### src/rtl/loader_pkg.sv
// Shared loader/CPU-top definitions: loader FSM states and memory bus encodings.
package loader_pkg;

    typedef enum logic [2:0] {
        ST_IDLE,
        ST_WRITE,
        ST_READ,
        ST_CHECK,
        ST_DONE,
        ST_ERROR
    } state_e;

    localparam logic [1:0] ACC_BYTE = 2'b00;
    localparam logic [1:0] ACC_WORD = 2'b11;

    localparam logic RW_WRITE = 1'b0;
    localparam logic RW_READ  = 1'b1;

endpackage

### src/rtl/prog_loader.sv
// Streams (address, byte) pairs into NUM_MEM memories in parallel, optionally reads
// each byte back and compares it, then hands the memory ports over to the CPU.
module prog_loader
    import loader_pkg::*;
#(
    parameter int ADDR_W  = 32,
    parameter int NUM_MEM = 2,
    parameter int VERIFY  = 1,
    parameter int RD_LAT  = 2,
    parameter int CNT_W   = 16
) (
    input  logic                  clk,
    input  logic                  rst_n,
    input  logic                  in_valid,
    output logic                  in_ready,
    input  logic [ADDR_W-1:0]     in_addr,
    input  logic [7:0]            in_data,
    input  logic                  in_last,
    output logic [ADDR_W-1:0]     mem_address,
    output logic [31:0]           mem_data_in,
    output logic [1:0]            mem_access_size,
    output logic                  mem_rw,
    input  logic [8*NUM_MEM-1:0]  mem_data_out,
    output logic                  cpu_sel,
    output logic                  cpu_stall,
    output logic                  done,
    output logic                  error,
    output logic [NUM_MEM-1:0]    err_mem,
    output logic [ADDR_W-1:0]     err_addr,
    output logic [CNT_W-1:0]      byte_count
);

    localparam int LAT_W = (RD_LAT > 1) ? $clog2(RD_LAT) : 1;

    state_e               r_state;
    logic [ADDR_W-1:0]    r_addr;
    logic [7:0]           r_data;
    logic                 r_last;
    logic [LAT_W-1:0]     r_lat;
    logic [CNT_W-1:0]     r_byte_count;
    logic [NUM_MEM-1:0]   r_err_mem;
    logic [ADDR_W-1:0]    r_err_addr;
    logic [NUM_MEM-1:0]   w_mismatch;

    // Case equality so an X/Z readback lane is flagged rather than silently passing.
    for (genvar gi = 0; gi < NUM_MEM; gi++) begin : g_lane
        assign w_mismatch[gi] = !(mem_data_out[8*gi +: 8] === r_data);
    end

    always_ff @(posedge clk or negedge rst_n) begin
        if (!rst_n) begin
            r_state      <= ST_IDLE;
            r_addr       <= '0;
            r_data       <= '0;
            r_last       <= 1'b0;
            r_lat        <= '0;
            r_byte_count <= '0;
            r_err_mem    <= '0;
            r_err_addr   <= '0;
        end else begin
            case (r_state)
                ST_IDLE: begin
                    if (in_valid) begin
                        r_addr  <= in_addr;
                        r_data  <= in_data;
                        r_last  <= in_last;
                        r_state <= ST_WRITE;
                    end
                end
                ST_WRITE: begin
                    if (r_byte_count != '1)
                        r_byte_count <= r_byte_count + CNT_W'(1);
                    if (VERIFY != 0) begin
                        r_lat   <= LAT_W'(RD_LAT - 1);
                        r_state <= ST_READ;
                    end else begin
                        r_state <= r_last ? ST_DONE : ST_IDLE;
                    end
                end
                ST_READ: begin
                    if (r_lat == '0) r_state <= ST_CHECK;
                    else             r_lat   <= r_lat - LAT_W'(1);
                end
                ST_CHECK: begin
                    if (|w_mismatch) begin
                        r_err_mem  <= w_mismatch;
                        r_err_addr <= r_addr;
                        r_state    <= ST_ERROR;
                    end else begin
                        r_state <= r_last ? ST_DONE : ST_IDLE;
                    end
                end
                ST_DONE, ST_ERROR: r_state <= r_state;
                default:           r_state <= ST_IDLE;
            endcase
        end
    end

    // Address/data only change on accept, so they hold outside WRITE/READ.
    assign mem_address     = r_addr;
    assign mem_data_in     = {24'b0, r_data};
    assign mem_access_size = ACC_BYTE;
    assign mem_rw          = (r_state == ST_WRITE) ? RW_WRITE : RW_READ;

    assign in_ready   = (r_state == ST_IDLE);
    assign done       = (r_state == ST_DONE);
    assign error      = (r_state == ST_ERROR);
    assign cpu_sel    = done;
    assign cpu_stall  = !done;
    assign err_mem    = r_err_mem;
    assign err_addr   = r_err_addr;
    assign byte_count = r_byte_count;

endmodule

### config.mk
export PLATFORM = asap7
export DESIGN_NAME = prog_loader
export DESIGN_NICKNAME = d
export VERILOG_FILES = /design/src/rtl/loader_pkg.sv /design/src/rtl/prog_loader.sv
export SDC_FILE = /design/constraint.sdc
export NUM_CORES = 1
export LEC_CHECK = 0
export ABC_CLOCK_PERIOD_IN_PS = 1090
export BUFFER_PORTS_ARGS = -buffer_cell BUFx3_ASAP7_75t_R
export CAP_MARGIN = 20
export CORE_ASPECT_RATIO = 1.2
export CORE_UTILIZATION = 35
export CORNER = WC
export CTS_CLUSTER_SIZE = 28
export DETAILED_ROUTE_END_ITERATION = 6
export SLEW_MARGIN = 20
export SYNTH_ARGS = -nofsm -noshare
export SYNTH_HDL_FRONTEND = slang
export SYNTH_SLANG_ARGS = --single-unit
### constraint.sdc
# times in ps, capacitances in fF
create_clock -name clk -period 1090 [get_ports clk]
set_input_delay 0 -clock clk [delete_from_list [all_inputs] [get_ports clk]]
set_output_delay 0 -clock clk [all_outputs]
set_load 10 [all_outputs]
==> out/summary.json, run 1 <==
{
  "outcome": "complete, no violations",
  "peak_ir_drop_on_the_vdd_network_v": 0.0005335,
  "drtPass1Iterations": 4,
  "cp_max_fo": 33,
  "share_seq_of_total_power_pct": 43.1,
  "netlist_area_um2": 72.58,
  "synth_comb_area_leader": "compound AO/OA/AOI/OAI gates",
  "finish.instance_area_um2": 105.9,
  "placed_area_um2": 91.42,
  "timing.final.ws_setup_ps": 526.4,
  "grt_max_degree": 65,
  "fin_worst_skew_ps": 7.339,
  "ratio_of_cells_with_drive_above_1_in_the_final_layout_pct": 49.49,
  "tightest_slew_ps": 224.8,
  "die_width_um": 15.15,
  "syn2layout_area_growth_pct": 45.88,
  "die_area_um2": 269.2,
  "critical_path.reg2reg.startpoint": "r_data[3]$_DFFE_PN0P_",
  "vias_per_cell": 5.554,
  "pwr-share-clk_pct": 40.9,
  "timing.final.hold_violations": 0,
  "pwr_density_cell_nw_per_um2": 1216,
  "fillers": 1012,
  "cts_tree": "done",
  "gp_congestion": 0.5386,
  "cp_cell_sequence": "XOR2x1 -> AND4x1 -> AND5x2 -> BUFx6f -> AOI21x1 -> BUFx2 -> OA21x2",
  "core_um2": 204.6,
  "dr.max_layer_used": "M5",
  "rsz0062_at_grt": "no",
  "regToRegSetupSlack_ps": 526,
  "ctsLongestPathBuffers": 2,
  "grt_util_all_layers_pct": 7.868,
  "crit_path_end_kind": "register",
  "synth.ff_latch_count": 95,
  "max_cap_violations": 0,
  "report.final.setup_viol": 0,
  "simple_logic_cell_fraction_of_the_synthesized_area_pct": 10.71,
  "route.final.wire_length_um": 1717,
  "worst_slew_margin_rel_pct": 29.75,
  "initialDrtViolationCount": 129,
  "synth_top_area_cell": "DFFASRHQNx1_ASAP7_75t_R",
  "globalRouteOverflowTotal": 0,
  "numPortBuffers": 155,
  "finish.net_count": 936,
  "first_pass_grt_wire_length_um": 2722,
  "postSynth.topFlopCell": "DFFASRHQNx1_ASAP7_75t_R",
  "worst_hold_path_class": "in -> async",
  "timing.final.crit_period_ps": 563.6,
  "num_antenna_cells": 0,
  "place_worst_setup_slack_ps": 505.6,
  "num_vias": 5537,
  "timing.setup.critical_path_class": "reg -> reg",
  "finalCritPeriodShare_pct": 51.70,
  "clk_latency_ps": 97,
  "synth_seq_area_share_pct": 49.62,
  "clk_pin_slew_worst_paths_ps": 44,
  "wl_m3_um": 862,
  "cpPeakStageDelay_ps": 126,
  "compound_cell_area_share_of_the_yosys_netlist_pct": 21.84,
  "startpoint_type": "register",
  "post_synth_xor_area_fraction_pct": 6.428,
  "clock_tree.root_cell": "BUFx4_ASAP7_75t_R",
  "synthArstFlopShare_pct": 100.0,
  "rows": 58,
  "clock_sinks": 95,
  "rr_endpoint": "err_addr[11]$_DFFE_PN0P_",
  "timing.final.max_slew_violations": 0,
  "floorplan.initialDensity_pct": 35.47,
  "number_of_top_level_design_ports": 182,
  "warnings_from_yosys": 1,
  "cp.required_ps": 1180,
  "power.switching_uw": 38.57,
  "drtAntennaViolNets": 0,
  "remaining_drc_errors": 0,
  "synth_cells": 472,
  "postLayoutCoreUtil_pct": 51.74,
  "first_global_vias": 5628,
  "cts_made_buffers": 9,
  "cp.arrival_ps": 653,
  "synth.lib_cells_used.distinct": 28,
  "adder_and_majority_gate_portion_of_the_synthesized_area_pct": 0,
  "detailed_placement_hpwl_um": 1213,
  "synthesis.area_per_instance_um2": 0.1538,
  "cellLeakagePower_nw": 1305,
  "fmax_achieved_ghz": 1.774,
  "m4_length_um": 156,
  "pwr-share-comb_pct": 16.0,
  "wl_per_cell_um": 1.722,
  "swShare_pct": 29.95,
  "post_synth_top_area_share_pct": 49.62,
  "final.setup.tns_ps": 0,
  "worstRegToRegCells": 7,
  "route.layer.m2.wl_um": 611,
  "critical_path.slowest_cell": "DFFASRHQNx1_ASAP7_75t_R",
  "ctsHtreeMaxLevel": 3,
  "power_report.internal_total_uw": 88.89,
  "fp.dieH_um": 17.77,
  "netlist_top_cells_area": "DFFASRHQNx1_ASAP7_75t_R (50%), AO211x2_ASAP7_75t_R (10%), INVx1_ASAP7_75t_R (5.7%), NOR2x1_ASAP7_75t_R (5.4%), AO21x1_ASAP7_75t_R (5.3%)"
}
## layer usage
metal	GRT usage (%)	up-vias
M3	16.17	314
M1	-	2137
M6	0	0
M2	16.11	2981
M7	0	-
M5	3.156	0
M4	3.233	105
## final cells by class
| cell class | instances | area (um2) | share of cell area (%) |
|---|---|---|---|
| multi-input cells | 229 | 28.29 | 26.71 |
| clock buffers | 14 | 1.808 | 1.708 |
| clock inverters | 2 | 0.3937 | 0.3718 |
| inverters | 95 | 4.170 | 3.938 |
| repair buffers | 325 | 26.54 | 25.06 |
| flip-flops and latches | 95 | 36.01 | 34.01 |
| tie cells | 121 | 5.293 | 4.999 |
| well taps | 116 | 3.383 | 3.195 |
## critical path, delay by kind of cell (launching register included)
| family | cells | cell delay, ps |
|---|---|---|
| AOI/OAI and AO/OA | 2 | 83 |
| xor gates and xnor gates | 1 | 46 |
| buffers and inverters | 2 | 140 |
| DFF | 1 | 126 |
| and+or+nand+nor | 2 | 141 |
## power groups by stage
stage	logic, mW	registers [mW]	clock network (mW)
3_3_place_gp	0.0143	0.0574	0
6_report	0.0206	0.0555	0.0527
4_1_cts	0.0195	0.0555	0.0537
3_5_place_dp	0.0143	0.0574	0
2_1_floorplan	0.00954	0.0574	0
5_1_grt	0.0215	0.0555	0.0560
## cells by family (layout without fill, tap and decap cells)
group           count (synthesis)  count (layout)
other cells                     2             121
simple gates                   82              82
buf+inv                       146             436
compound gates                119             119
xor+xnor                       28              28
flops                          95              95
## worst max-delay path by stage
stage,start,end,cells past startpoint
4_1_cts,r_data[3]$_DFFE_PN0P_,err_addr[11]$_DFFE_PN0P_,6
3_3_place_gp,r_data[4]$_DFFE_PN0P_,r_state[0]$_DFFE_PN0P_,6
6_report,r_data[3]$_DFFE_PN0P_,err_addr[11]$_DFFE_PN0P_,7
5_1_grt,r_data[3]$_DFFE_PN0P_,err_addr[11]$_DFFE_PN0P_,7
2_1_floorplan,r_state[2]$_DFFE_PN0P_,byte_count[4]$_DFFE_PN0P_,6
3_5_place_dp,r_data[3]$_DFFE_PN0P_,err_addr[17]$_DFFE_PN0P_,6
## repair_timing
action                    CTS  global route
hold buffers              146            16
hold endpoints to repair   90            16
setup buffers               0             0
## flip-flops by register name (all words and copies together) (netlist names)
| signal | flops |
|---|---|
| r_data | 8 |
| byte_count | 16 |
| r_last | 1 |
| err_mem | 2 |
| err_addr | 32 |
| r_lat | 1 |
| r_state | 3 |
| mem_address | 32 |
## placed cells by master (no fill, tap or decap), drive strengths merged
| cell | n |
|---|---|
| OAI21 | 5 |
| INV | 96 |
| AND3 | 4 |
| OR4 | 5 |
| DFFASRHQN | 95 |
| OR3 | 12 |
| AOI21 | 2 |
| OR2 | 3 |
| TIELO | 26 |
| AND2 | 6 |
| BUF | 339 |
| TIEHI | 95 |
| AND5 | 2 |
| AND4 | 2 |
| OR5 | 3 |
| CKINVDC | 1 |
| NOR2 | 45 |
| AO211 | 32 |
| AO21 | 45 |
| OAI22 | 1 |
| OA21 | 34 |
| XOR2 | 17 |
| XNOR2 | 11 |
## synth_stat cells, drive strengths merged (6+ instances only)
cell        n
XOR2       17
DFFASRHQN  95
AO211      32
XNOR2      11
NOR2       45
AO21       45
OR3        12
AND2        6
INV        95
OA21       34
BUF        51
## per-stage QoR
step / hold WS (ps) / cells / power (mW)
6_report: 6.543 / 997 / 0.1288
5_1_grt: 0.3235 / 997 / 0.1330
4_1_cts: 0.01718 / 979 / 0.1286
3_5_place_dp: 34.47 / 817 / 0.07173
3_3_place_gp: 34.15 / 815 / 0.07166
2_1_floorplan: -28.25 / 591 / 0.06694
Power figures use the tool's default switching activity.
==> run 2, diff against run 1 <==
--- a/config.mk
+++ b/config.mk
@@ -5,7 +5,7 @@
 export SDC_FILE = /design/constraint.sdc
 export NUM_CORES = 1
 export LEC_CHECK = 0
-export ABC_CLOCK_PERIOD_IN_PS = 1090
+export ABC_CLOCK_PERIOD_IN_PS = 460
 export BUFFER_PORTS_ARGS = -buffer_cell BUFx3_ASAP7_75t_R
 export CAP_MARGIN = 20
 export CORE_ASPECT_RATIO = 1.2
==> constraint.sdc (replaced) <==
# times in ps, capacitances in fF
create_clock -name clk -period 460 [get_ports clk]
set_input_delay 0 -clock clk [delete_from_list [all_inputs] [get_ports clk]]
set_output_delay 0 -clock clk [all_outputs]
set_load 10 [all_outputs]
==> out/summary.json, run 2 (synthesized netlist as in run 1, its figures left out) <==
{
  "most-common-layout-cells": "BUFx2_ASAP7_75t_R (166), BUFx3_ASAP7_75t_R (160), DFFASRHQNx1_ASAP7_75t_R (95), TIEHIx1_ASAP7_75t_R (95), INVx1_ASAP7_75t_R (94)",
  "syn2layout_area_growth_pct": 45.50,
  "floorplan.initialDensity_pct": 35.47,
  "cp_max_fo": 8,
  "ctsLongestPathBuffers": 2,
  "die_area_um2": 269.2,
  "die_width_um": 15.15,
  "m4_length_um": 158,
  "globalRouteOverflowTotal": 0,
  "finalPower_uw": 289.4,
  "power_report.internal_total_uw": 198.1,
  "grt_max_degree": 59,
  "mostFrequentLayoutCell": "BUFx2_ASAP7_75t_R",
  "number_of_top_level_design_ports": 182,
  "timing.final.max_slew_violations": 0,
  "max_cap_violations": 0,
  "clock_sinks": 95,
  "swShare_pct": 31.10,
  "worst_hold_path_class": "in -> reg",
  "report.final.setup_viol": 0,
  "peak_ir_drop_on_the_vdd_network_v": 0.001388,
  "cts-resized-gates": 0,
  "postLayoutCoreUtil_pct": 51.60,
  "num_vias": 5604,
  "final_instance_count_without_filler_cells": 1002,
  "grt_util_all_layers_pct": 7.797,
  "cp_cell_sequence": "XOR2x1 -> AND4x1 -> AND5x2 -> BUFx2 -> AO211x2 -> OA21x2",
  "vias_per_cell": 5.593,
  "clk_pin_slew_worst_paths_ps": 41,
  "startpoint_type": "register",
  "cpPeakStageDelay_ps": 121,
  "rsz0062_at_grt": "no",
  "route.final.wire_length_um": 1717,
  "rows": 58,
  "outcome": "complete, no violations",
  "cp.required_ps": 527,
  "finalCritPeriodShare_pct": 97.34,
  "finish.net_count": 941,
  "crit_path_end_kind": "register",
  "first_global_vias": 5678,
  "wl_per_cell_um": 1.714,
  "wl_m3_um": 871,
  "gp_congestion": 0.5650,
  "initialDrtViolationCount": 72,
  "drtPass1Iterations": 4,
  "first_pass_grt_wire_length_um": 2710,
  "fillers": 1073,
  "critical_path.startpoint": "r_data[2]$_DFFE_PN0P_",
  "timing.final.hold_violations": 0,
  "fin_worst_skew_ps": 7.167,
  "clock_tree.root_cell": "BUFx4_ASAP7_75t_R",
  "tightest_slew_ps": 184.1,
  "cts_made_buffers": 9,
  "worst_slew_margin_rel_pct": 42.47,
  "cp_delay_by_family_top": "flip-flops",
  "clk_latency_ps": 96,
  "detailed_placement_hpwl_um": 1251,
  "numPortBuffers": 155,
  "num_antenna_cells": 0,
  "final.setup.tns_ps": 0,
  "hold_buf_count_cts": 138,
  "min-delay-start": "in_addr[22]",
  "placed_area_um2": 92.82,
  "pwr-share-comb_pct": 15.9,
  "timing.setup.critical_path_class": "reg -> reg",
  "cp.arrival_ps": 515,
  "critical_path.reg2reg.startpoint": "r_data[2]$_DFFE_PN0P_",
  "share_seq_of_total_power_pct": 45.3,
  "core_um2": 204.6,
  "fp.dieH_um": 17.77,
  "fmax_achieved_ghz": 2.233,
  "pwr-share-clk_pct": 38.7,
  "cellLeakagePower_nw": 1309,
  "ratio_of_cells_with_drive_above_1_in_the_final_layout_pct": 49.77,
  "timing.final.crit_period_ps": 447.8,
  "drtAntennaViolNets": 0,
  "remaining_drc_errors": 0,
  "finish.instance_area_um2": 105.6,
  "pwr_density_cell_nw_per_um2": 2741,
  "post-place-cells": 835,
  "ctsHtreeMaxLevel": 3,
  "cts_tree": "done",
  "worst-path-buf-inv": 1,
  "critical_path.slowest_cell": "DFFASRHQNx1_ASAP7_75t_R",
  "route.layer.m2.wl_um": 604,
  "power.switching_uw": 90.02,
  "cts_post_setup_buffers_inserted": 0
}
run 2: cell count changes in the layout (fill, tap and decap cells not counted), sizes merged:
cell | before | now
CKINVDC | 1 | 0
BUF | 339 | 343
INV | 96 | 98
run 2: path summary, 6_finish.rpt:
check | end | slack (ps) | cells after the start
setup / recovery | err_addr[20]$_DFFE_PN0P_ | 12 | 6
hold / removal | mem_address[22]$_DFFE_PN0P_ | 7 | 5
setup reg to reg | err_addr[20]$_DFFE_PN0P_ | 12 | 6
hold reg to reg | err_mem[0]$_DFFE_PN0P_ | 82 | 1
max in group asynchronous | err_mem[1]$_DFFE_PN0P_ | 371 | 5
min in group asynchronous | r_data[3]$_DFFE_PN0P_ | 17 | 5
run 2: cell type report:
cell class	count	area, um2	area share, %
flip-flops and latches	95	36.01	34.10
multi-input cells	229	28.29	26.78
repair buffers	330	26.70	25.28
tie cells	121	5.293	5.012
inverters	95	4.170	3.949
well taps	116	3.383	3.203
clock buffers	13	1.473	1.394
clock inverters	3	0.2916	0.2761
run 2: layer usage:
| metal | part of all wire, % | global-route usage (%) | vias to the layer above |
|---|---|---|---|
| M2 | 35 | 15.73 | 3034 |
| M6 | 0 | 0 | 0 |
| M3 | 51 | 16.47 | 316 |
| M7 | 0 | 0 | - |
| M4 | 9.2 | 3.100 | 108 |
| M1 | - | - | 2146 |
| M5 | 4.8 | 2.872 | 0 |
run 2: worst register-to-register path, stage by stage, from the launching register on:
cell and delay [ps]:
DFFASRHQNx1_ASAP7_75t_R 121, XOR2x1_ASAP7_75t_R 45, AND4x1_ASAP7_75t_R 51, AND5x2_ASAP7_75t_R 59
BUFx2_ASAP7_75t_R 57, AO211x2_ASAP7_75t_R 57, OA21x2_ASAP7_75t_R 31
run 2: stage by stage:
stage | hold WS [ps] | setup slack (ps)
after floorplan | -28.25 | 14.75
after global placement | 34.10 | 24.24
after detailed placement | 34.40 | 17.97
after CTS | 0.06278 | 9.365
after global routing | 0.07780 | 1.201
final | 6.761 | 12.23
run 2: power by group through the flow:
stage | clock network [mW] | registers (mW) | logic (mW)
6_report | 0.112 | 0.131 | 0.0461
2_1_floorplan | 0 | 0.136 | 0.0218
3_3_place_gp | 0 | 0.136 | 0.0330
4_1_cts | 0.116 | 0.131 | 0.0440
5_1_grt | 0.121 | 0.131 | 0.0483
3_5_place_dp | 0 | 0.136 | 0.0331
==> run 3, diff against run 2 <==
--- a/config.mk
+++ b/config.mk
@@ -13,6 +13,7 @@
 export CORNER = WC
 export CTS_CLUSTER_SIZE = 28
 export DETAILED_ROUTE_END_ITERATION = 6
+export PLACE_DENSITY = 0.63
 export SLEW_MARGIN = 20
 export SYNTH_ARGS = -nofsm -noshare
 export SYNTH_HDL_FRONTEND = slang
==> out/summary.json, run 3 (synthesized netlist as in run 1, its figures left out) <==
{
  "outcome": "complete, no violations",
  "clk_latency_ps": 97,
  "cellLeakagePower_nw": 1327,
  "initialDrtViolationCount": 75,
  "startpoint_type": "register",
  "globalRoute.busiestLayer": "M3",
  "timing.setup.critical_path_class": "reg -> reg",
  "place_worst_setup_slack_ps": 14.04,
  "remaining_drc_errors": 0,
  "final.setup.tns_ps": 0,
  "postLayoutCoreUtil_pct": 52.19,
  "tightest_slew_ps": 137.9,
  "route.final.wire_length_um": 1738,
  "die_area_um2": 269.2,
  "rows": 58,
  "globalRoutem4Util_pct": 3.115,
  "use_m2_pct": 15.70,
  "cpPeakStageDelay_ps": 123,
  "ctsHtreeMaxLevel": 3,
  "clock_tree.root_cell": "BUFx4_ASAP7_75t_R",
  "crit_path_end_kind": "register",
  "num_vias": 5663,
  "die_width_um": 15.15,
  "cp_max_fo": 17,
  "vias_per_cell": 5.563,
  "detailed_placement_hpwl_um": 1242,
  "drtPass1Iterations": 3,
  "pwr_density_cell_nw_per_um2": 2662,
  "report.final.setup_viol": 0,
  "numPortBuffers": 155,
  "ratio_of_cells_with_drive_above_1_in_the_final_layout_pct": 50.67,
  "syn2layout_area_growth_pct": 47.15,
  "cts_tree": "done",
  "cp.arrival_ps": 515,
  "clock_sinks": 95,
  "finalCritPeriodShare_pct": 97.02,
  "finish.net_count": 957,
  "first_pass_grt_wire_length_um": 2729,
  "num_antenna_cells": 0,
  "first_global_vias": 5737,
  "rsz0062_at_grt": "no",
  "fillers": 1034,
  "max_cap_violations": 0,
  "grt_util_all_layers_pct": 7.872,
  "cp_delay_by_family_top": "flip-flops",
  "multiInputGateArea_um2": 28.29,
  "timing.final.ws_setup_ps": 13.72,
  "critical_path.slowest_cell": "DFFASRHQNx1_ASAP7_75t_R",
  "clk_pin_slew_worst_paths_ps": 45,
  "gp_congestion": 0.5702,
  "cts_made_buffers": 9,
  "fin_worst_skew_ps": 7.585,
  "number_of_top_level_design_ports": 182,
  "fmax_achieved_ghz": 2.241,
  "cp_cell_sequence": "XOR2x1 -> AND4x1 -> AND5x2 -> BUFx5 -> AO211x2 -> OA21x2",
  "timing.final.max_slew_violations": 0,
  "floorplan.initialDensity_pct": 35.47,
  "grt_max_degree": 60,
  "worst_slew_margin_rel_pct": 56.89,
  "worst-path-buf-inv": 1,
  "grt.m3_usage_pct": 16.67,
  "cp.required_ps": 529,
  "sequential_cell_area_um2": 36.01,
  "globalRouteOverflowTotal": 0,
  "mostFrequentLayoutCell": "BUFx2_ASAP7_75t_R",
  "most-common-layout-cells": "BUFx2_ASAP7_75t_R (179), BUFx3_ASAP7_75t_R (159), DFFASRHQNx1_ASAP7_75t_R (95), TIEHIx1_ASAP7_75t_R (95), INVx1_ASAP7_75t_R (94)",
  "timing.final.crit_period_ps": 446.3,
  "ctsLongestPathBuffers": 2,
  "worst_hold_path_class": "in -> reg",
  "drtAntennaViolNets": 0,
  "peak_ir_drop_on_the_vdd_network_v": 0.001056,
  "fp.dieH_um": 17.77,
  "core_um2": 204.6,
  "wl_per_cell_um": 1.707,
  "timing.final.hold_violations": 0
}
run 3: worst register-to-register path: stages (launching register included):
cell and delay, ps:
DFFASRHQNx1_ASAP7_75t_R 123, XOR2x1_ASAP7_75t_R 46, AND4x1_ASAP7_75t_R 52, AND5x2_ASAP7_75t_R 55, BUFx5_ASAP7_75t_R 56, AO211x2_ASAP7_75t_R 55, OA21x2_ASAP7_75t_R 31
run 3: metrics by stage:
stage               power [mW]  instances  hold slack, ps  area, um2
finish                  0.2843       1018           6.106      106.8
detailed placement      0.1688        834           34.64      92.82
global route            0.2949       1018          0.1707      106.8
CTS                     0.2860       1013          0.1145      106.4
floorplan               0.1575        591          -28.25      77.78
global placement        0.1686        834           34.15      92.82
run 3: what timing repair did:
item,in CTS,in global routing
setup buffers,0,0
hold endpoints to repair,100,5
setup endpoints to repair,0,13
hold buffers,163,5
run 3: per-layer routing:
layer	vias to the layer above	wire length, um
M1	2178	-
M2	3051	608
M3	327	875
M4	107	166
M5	0	88
M6	0	0
M7	-	0
run 3: final cells by class:
cell class | count | share of cell area [%]
Clock buffer | 9 | 0.8601
Timing Repair Buffer | 346 | 26.27
Tap cell | 116 | 3.167
Multi-Input combinational cell | 229 | 26.48
Sequential cell | 95 | 33.72
Tie cell | 121 | 4.956
Inverter | 95 | 3.904
Clock inverter | 7 | 0.6416
run 3: power breakdown:
group          switching [mW]  total (mW)  internal [mW]
registers          0.00000738       0.131          0.131
logic                  0.0266      0.0482         0.0206
clock network          0.0698       0.105         0.0352
total                  0.0964       0.284          0.187
run 3: final timing paths:
check                                       start                           to  slack (ps)  cells past startpoint
min reg2reg                err_mem[0]$_DFFE_PN0P_       err_mem[0]$_DFFE_PN0P_          85                      1
max reg2reg                 r_data[0]$_DFFE_PN0P_     err_addr[11]$_DFFE_PN0P_          14                      6
min                                   in_addr[22]  mem_address[22]$_DFFE_PN0P_           6                      5
max in group asynchronous                   rst_n   mem_address[9]$_DFFE_PN0P_         363                      6
min in group asynchronous                   rst_n  mem_address[30]$_DFFE_PN0P_          24                      6
max                         r_data[0]$_DFFE_PN0P_     err_addr[11]$_DFFE_PN0P_          14                      6
